===== src/rtl/mem_refill_arbiter_if.sv =====
// Bus bundle between the refill arbiter, the two cache refill ports and the
// backing memory.
//
// Handshake: a cache raises *_req with a stable request and holds it until it
// sees *_ready. *_ready is a single-cycle pulse; for reads the matching
// *_rdata is valid in that cycle and stays unchanged until the next read on
// that port. The arbiter latches the request fields when it accepts, so they
// may change freely once the transaction has started.
interface mem_refill_arbiter_if #(
    parameter int ADDR_W = 32,
    parameter int LINE_W = 128
);
    logic              ic_req;
    logic [ADDR_W-1:0] ic_addr;
    logic              ic_ready;
    logic [LINE_W-1:0] ic_rdata;

    logic              dc_req;
    logic              dc_we;
    logic [ADDR_W-1:0] dc_addr;
    logic [LINE_W-1:0] dc_wdata;
    logic              dc_ready;
    logic [LINE_W-1:0] dc_rdata;

    logic              mem_en;
    logic              mem_we;
    logic [ADDR_W-1:0] mem_addr;
    logic [LINE_W-1:0] mem_wdata;
    logic [LINE_W-1:0] mem_rdata;

    // Arbiter side.
    modport slave (
        input  ic_req, ic_addr, dc_req, dc_we, dc_addr, dc_wdata, mem_rdata,
        output ic_ready, ic_rdata, dc_ready, dc_rdata,
               mem_en, mem_we, mem_addr, mem_wdata
    );

    // Cache and memory side.
    modport master (
        output ic_req, ic_addr, dc_req, dc_we, dc_addr, dc_wdata, mem_rdata,
        input  ic_ready, ic_rdata, dc_ready, dc_rdata,
               mem_en, mem_we, mem_addr, mem_wdata
    );
endinterface


===== src/rtl/mem_refill_arbiter.sv =====
// Shared backing-memory port for ICache refill and DCache refill/write-back.
// One line transaction at a time: IDLE -> ACCESS (LATENCY cycles) -> RESP.
// Ties alternate between the caches; the first tie after reset goes to DC.
module mem_refill_arbiter #(
    parameter int ADDR_W  = 32,
    parameter int LINE_W  = 128,
    parameter int LATENCY = 4      // 1..15
) (
    input  logic                 clock,
    input  logic                 reset,
    mem_refill_arbiter_if.slave  bus,
    output logic                 busy,
    output logic [1:0]           dbgState
);

    typedef enum logic [1:0] {
        IDLE   = 2'd0,
        ACCESS = 2'd1,
        RESP   = 2'd2
    } stateT;

    stateT             state;
    stateT             stateNext;
    logic [3:0]        cnt;
    logic              grantDc;      // current transaction belongs to DC
    logic              lastGrantDc;  // most recent grant went to DC
    logic              weQ;
    logic [ADDR_W-1:0] addrQ;
    logic [LINE_W-1:0] wdataQ;
    logic [LINE_W-1:0] icRdataQ;
    logic [LINE_W-1:0] dcRdataQ;
    logic              accept;
    logic              pickDc;
    logic              capture;

    // State register.
    always_ff @(posedge clock or posedge reset) begin
        if (reset) begin
            state <= IDLE;
        end else begin
            state <= stateNext;
        end
    end

    // Next state, arbitration decision and per-state strobes.
    always_comb begin
        stateNext    = state;
        accept       = 1'b0;
        pickDc       = 1'b0;
        capture      = 1'b0;
        bus.mem_en   = 1'b0;
        bus.mem_we   = 1'b0;
        bus.ic_ready = 1'b0;
        bus.dc_ready = 1'b0;
        case (state)
            IDLE: begin
                if (bus.ic_req || bus.dc_req) begin
                    accept    = 1'b1;
                    // On a tie the cache that did not win last time goes first.
                    pickDc    = bus.dc_req && (!bus.ic_req || !lastGrantDc);
                    stateNext = ACCESS;
                end
            end
            ACCESS: begin
                bus.mem_en = 1'b1;
                if (cnt == 4'd0) begin
                    capture    = 1'b1;
                    bus.mem_we = weQ;
                    stateNext  = RESP;
                end
            end
            RESP: begin
                bus.ic_ready = !grantDc;
                bus.dc_ready = grantDc;
                stateNext    = IDLE;
            end
            default: stateNext = IDLE;
        endcase
    end

    // Transaction latch, access countdown and read-data capture.
    always_ff @(posedge clock or posedge reset) begin
        if (reset) begin
            cnt         <= 4'd0;
            grantDc     <= 1'b0;
            lastGrantDc <= 1'b0;
            weQ         <= 1'b0;
            addrQ       <= '0;
            wdataQ      <= '0;
            icRdataQ    <= '0;
            dcRdataQ    <= '0;
        end else begin
            if (accept) begin
                grantDc     <= pickDc;
                lastGrantDc <= pickDc;
                weQ         <= pickDc && bus.dc_we;
                addrQ       <= pickDc ? bus.dc_addr : bus.ic_addr;
                if (pickDc) begin
                    wdataQ <= bus.dc_wdata;
                end
                cnt <= 4'(LATENCY - 1);
            end else if (state == ACCESS && cnt != 4'd0) begin
                cnt <= cnt - 4'd1;
            end
            // Write-backs leave dc_rdata alone.
            if (capture && !weQ) begin
                if (grantDc) begin
                    dcRdataQ <= bus.mem_rdata;
                end else begin
                    icRdataQ <= bus.mem_rdata;
                end
            end
        end
    end

    assign bus.mem_addr  = addrQ;
    assign bus.mem_wdata = wdataQ;
    assign bus.ic_rdata  = icRdataQ;
    assign bus.dc_rdata  = dcRdataQ;
    assign busy          = (state != IDLE);
    assign dbgState      = state;

endmodule

===== src/flat_wrapper.sv =====
// flat-port wrapper written by rule: the top's interface ports become plain ports
module mem_refill_arbiter_flat 
#(
    parameter int ADDR_W  = 32,
    parameter int LINE_W  = 128,
    parameter int LATENCY = 4              
)
  (clock, reset, busy, dbgState, bus_ic_req, bus_ic_addr, bus_dc_req, bus_dc_we, bus_dc_addr, bus_dc_wdata, bus_mem_rdata, bus_ic_ready, bus_ic_rdata, bus_dc_ready, bus_dc_rdata, bus_mem_en, bus_mem_we, bus_mem_addr, bus_mem_wdata);
  mem_refill_arbiter_if #(.ADDR_W(ADDR_W), .LINE_W(LINE_W)) bus_i ();
  input  logic clock;
  input  logic reset;
  output logic busy;
  output logic [1:0] dbgState;
  input wire logic [$bits(bus_i.ic_req)-1:0] bus_ic_req;
  input wire logic [$bits(bus_i.ic_addr)-1:0] bus_ic_addr;
  input wire logic [$bits(bus_i.dc_req)-1:0] bus_dc_req;
  input wire logic [$bits(bus_i.dc_we)-1:0] bus_dc_we;
  input wire logic [$bits(bus_i.dc_addr)-1:0] bus_dc_addr;
  input wire logic [$bits(bus_i.dc_wdata)-1:0] bus_dc_wdata;
  input wire logic [$bits(bus_i.mem_rdata)-1:0] bus_mem_rdata;
  output wire logic [$bits(bus_i.ic_ready)-1:0] bus_ic_ready;
  output wire logic [$bits(bus_i.ic_rdata)-1:0] bus_ic_rdata;
  output wire logic [$bits(bus_i.dc_ready)-1:0] bus_dc_ready;
  output wire logic [$bits(bus_i.dc_rdata)-1:0] bus_dc_rdata;
  output wire logic [$bits(bus_i.mem_en)-1:0] bus_mem_en;
  output wire logic [$bits(bus_i.mem_we)-1:0] bus_mem_we;
  output wire logic [$bits(bus_i.mem_addr)-1:0] bus_mem_addr;
  output wire logic [$bits(bus_i.mem_wdata)-1:0] bus_mem_wdata;
  assign bus_i.ic_req = bus_ic_req;
  assign bus_i.ic_addr = bus_ic_addr;
  assign bus_i.dc_req = bus_dc_req;
  assign bus_i.dc_we = bus_dc_we;
  assign bus_i.dc_addr = bus_dc_addr;
  assign bus_i.dc_wdata = bus_dc_wdata;
  assign bus_i.mem_rdata = bus_mem_rdata;
  assign bus_ic_ready = bus_i.ic_ready;
  assign bus_ic_rdata = bus_i.ic_rdata;
  assign bus_dc_ready = bus_i.dc_ready;
  assign bus_dc_rdata = bus_i.dc_rdata;
  assign bus_mem_en = bus_i.mem_en;
  assign bus_mem_we = bus_i.mem_we;
  assign bus_mem_addr = bus_i.mem_addr;
  assign bus_mem_wdata = bus_i.mem_wdata;
  mem_refill_arbiter #(.ADDR_W(ADDR_W), .LINE_W(LINE_W), .LATENCY(LATENCY)) u_core (.clock(clock), .reset(reset), .bus(bus_i), .busy(busy), .dbgState(dbgState));
endmodule

===== config.mk =====
export PLATFORM = ihp-sg13g2
export DESIGN_NAME = mem_refill_arbiter_flat
export DESIGN_NICKNAME = d
export VERILOG_FILES = /design/src/rtl/mem_refill_arbiter_if.sv /design/src/rtl/mem_refill_arbiter.sv /design/src/flat_wrapper.sv
export SDC_FILE = /design/constraint.sdc
export NUM_CORES = 1
export LEC_CHECK = 0
export ABC_AREA = 1
export BUFFER_PORTS_ARGS = -buffer_cell sg13g2_buf_2
export CAP_MARGIN = 20
export CORE_ASPECT_RATIO = 0.9
export CORE_UTILIZATION = 40
export CTS_BUF_LIST = sg13g2_buf_4 sg13g2_buf_8
export CTS_CLUSTER_SIZE = 6
export DETAILED_ROUTE_END_ITERATION = 6
export PLACE_DENSITY_LB_ADDON = 0.12
export SLEW_MARGIN = 30
export SYNTH_ARGS = -nofsm -noshare
export SYNTH_HDL_FRONTEND = slang
export SYNTH_SLANG_ARGS = --single-unit

===== constraint.sdc =====
create_clock -name clock -period 9.06 [get_ports clock]
set_input_delay 0.453 -clock clock [delete_from_list [all_inputs] [get_ports clock]]
set_output_delay 0.453 -clock clock [all_outputs]
set_load 0.01 [all_outputs]

==> summary.md <==
| Metric | Value |
|---|---|
| Status | `complete, but fails checks` |
| Failing checks | `fanout limit` |
| Max rail drop VDD | `5.733 mV` |
| TritonRoute pass-1 iters | `5` |
| Worst slew pin tran | `0.4693 ns` |
| Post-CTS setup buffer count | `0` |
| Final std cells w/o fill | `2568` |
| Largest net degree at the start of global routing | `17` |
| Via/cell ratio | `5.729` |
| Crit-path max FO | `8` |
| H-tree depth | `4` |
| Hold_buf cts | `0` |
| CP Capture Type | `register` |
| Vias in the first global route | `15929` |
| Routed wl Metal3 | `43.11 mm` |
| Most common cell after layout, fill and taps aside | `buf_2` |
| Max-cap violation count | `0` |
| # resized after CTS | `0` |
| Mapped cell area | `0.03309 sq mm` |
| Seq cells post-synth | `424` |
| Final hold vios | `0` |
| Routed wire per std cell | `35.46 microns` |
| Final #Nets | `2885` |
| Clock Skew | `0.01360 ns` |
| Ys Warns | `1` |
| Final Critical Period | `2.347 ns` |
| Syn Nets | `1937` |
| First-pass GRT wire length | `128.5 mm` |
| Drt drc | `0` |
| Via count | `14712` |
| Routed Antenna Nets | `0` |
| Post-Route Setup TNS | `0 ns` |
| Total track usage | `11.00%` |
| Skew-Pair Late Insertion Delay | `0.36 ns` |
| Pleak | `2769 nW` |
| IO Port Bufs | `747` |
| Post-route design area | `0.04142 sq mm` |
| Most frequent cells in the layout | `747 x buf_2, 495 x nand2_1, 424 x dfrbpq_1, 292 x nand3_1, 232 x buf_1` |
| # Taps | `0` |
| # diodes | `0` |
| Proportion of layout cells with a drive suffix above 1 | `33.96%` |
| Standard-cell row count | `71` |
| Global route total overflow | `0` |
| Placeable Area | `0.08129 sq mm` |
| Die height | `307.9 microns` |
| Pins over their slew limit | `0` |
| P&R area growth vs syn | `25.15%` |
| Initial core utilization | `40.71%` |
| Clock Tree Buf Depth | `3` |
| Wl on Metal2 | `46.02 mm` |
| Metal4 WL post-DR | `1.929 mm` |
| Critical path required time | `9.29 ns` |
| Min-Delay Path Class | `in -> reg` |
| Unique masters post-synth | `19` |
| CTS buffer count | `88` |
| Die W | `338.2 microns` |
| Avg Synthesized Cell Area | `20.53 sq um` |
| DP Area | `0.03912 sq mm` |
| RSZ-0062 raised after global routing | `false` |
| Clock Sink Count | `424` |
| Initial antenna violation count | `0` |
| Pins over their fanout limit | `1` |
| First DRT Iteration DRCs | `772` |
| Total routed wirelength | `91.05 mm` |
| CP startpoint kind | `register` |
| Seq/Total Area, Yosys | `62.77%` |
| Die area | `0.1041 sq mm` |
| Mapped Cells | `1612` |
| Max_slew headroom | `81.28%` |
| Worst path arrival time | `2.58 ns` |
| DP HPWL | `76.19 mm` |
| I/O pins | `748` |
| Clk root buf | `buf_8` |
| WS Path Type | `reg -> reg` |
| Cells on Worst Hold Path | `3` |
| Clock transition at path regs | `0.03 ns` |
| Final Wtd Congestion | `0.6362` |
| PwrDens | `182.9 mW/mm^2` |
| Final setup fails | `0` |
| Final period util | `25.90%` |
| FMAX | `426.1 MHz` |
| TritonCTS clock tree | `done` |
| Inst Count DP | `2470` |
| Reg2Reg Depth | `11` |
## sequential cells by signal (all words and copies together), names as in the netlist
signal / flops
u_core.weQ: 1
u_core.cnt: 4
u_core.grantDc: 1
u_core.bus.mem_addr: 32
u_core.bus.ic_rdata: 128
u_core.dbgState: 2
u_core.bus.dc_rdata: 128
u_core.bus.mem_wdata: 128
## final timing paths
kind / slack (ns) / start / end
max reg2reg: 6.71 / u_core.cnt[0] / u_core.bus.ic_rdata[27]
min: 0.28 / bus_mem_rdata[7] / u_core.bus.ic_rdata[7]
min reg2reg: 0.28 / u_core.bus.dc_rdata[12] / u_core.bus.dc_rdata[12]
min in group asynchronous: 0.45 / reset / u_core.bus.mem_addr[26]
max: 6.71 / u_core.cnt[0] / u_core.bus.ic_rdata[27]
max in group asynchronous: 7.04 / reset / u_core.bus.ic_rdata[75]
## kinds of logic (layout without fill, tap and decap cells)
group           after synthesis  count (layout)  synth area share (%)
compound gates               72              72                 1.974
buf+inv                     132            1088                 7.533
flops                       424             424                 62.77
mux                         128             128                 7.018
simple gates                856             856                 20.71
## area by class of cell
class	instances	area, sq um
fillers	4606	39870
flip-flops and latches	424	20770
multi-input cells	1056	9829
repair buffers	979	8461
clock buffers	97	2288
inverters	11	61.69
clock inverters	1	7.258
## where the power goes
| group | total (mW) | switching [mW] | internal [mW] |
|---|---|---|---|
| logic | 2.11 | 1.15 | 0.950 |
| clock network | 1.30 | 0.516 | 0.784 |
| registers | 4.17 | 0.361 | 3.80 |
| total | 7.57 | 2.03 | 5.54 |
## per-layer routing
| layer | GRT usage [%] | vias up | share of wire (%) |
|---|---|---|---|
| Metal3 | 18.94 | 202 | 47 |
| Metal2 | 25.51 | 6919 | 51 |
| Metal4 | 0.05270 | 0 | 2.1 |
| Metal1 | - | 7591 | - |
| Metal5 | 0 | - | 0 |
## synth_stat cells
cell type | instances | area (sq um)
inv_1 | 10 | 54.43
a21oi_1 | 66 | 598.8
buf_8 | 31 | 731.2
inv_2 | 1 | 7.258
nor2_2 | 2 | 21.77
nand3b_1 | 1 | 12.70
nand2_1 | 495 | 3593
nand2_2 | 24 | 261.3
dfrbpq_1 | 424 | 20770
nor2b_1 | 1 | 9.072
buf_2 | 17 | 154.2
nor3_1 | 5 | 45.36
mux2_1 | 128 | 2322
nand3_1 | 292 | 2649
buf_4 | 14 | 203.2
o21ai_1 | 6 | 54.43
buf_1 | 35 | 254.0
buf_16 | 24 | 1089
nor2_1 | 36 | 261.3
## critical path, cell delays in order, from the launching register on
cell      delay (ns)
dfrbpq_1        0.20
nor2_2          0.08
nand3_1         0.18
nor3_1          0.41
buf_1           0.28
buf_1           0.20
buf_1           0.19
buf_1           0.17
buf_1           0.18
buf_1           0.18
nand3_1         0.09
nand2_1         0.05
## metrics by stage
step	worst slack, ns	utilization [%]	total power, mW	hold slack, ns
after floorplan	1.270	-	5.275	0.2584
after global placement	6.560	48.13	6.291	0.2735
after detailed placement	6.477	48.13	6.311	0.2776
after CTS	6.714	50.95	7.609	0.2352
after global routing	6.435	50.95	7.935	0.2222
final	6.713	50.95	7.573	0.2777
Power figures use the tool's default switching activity.
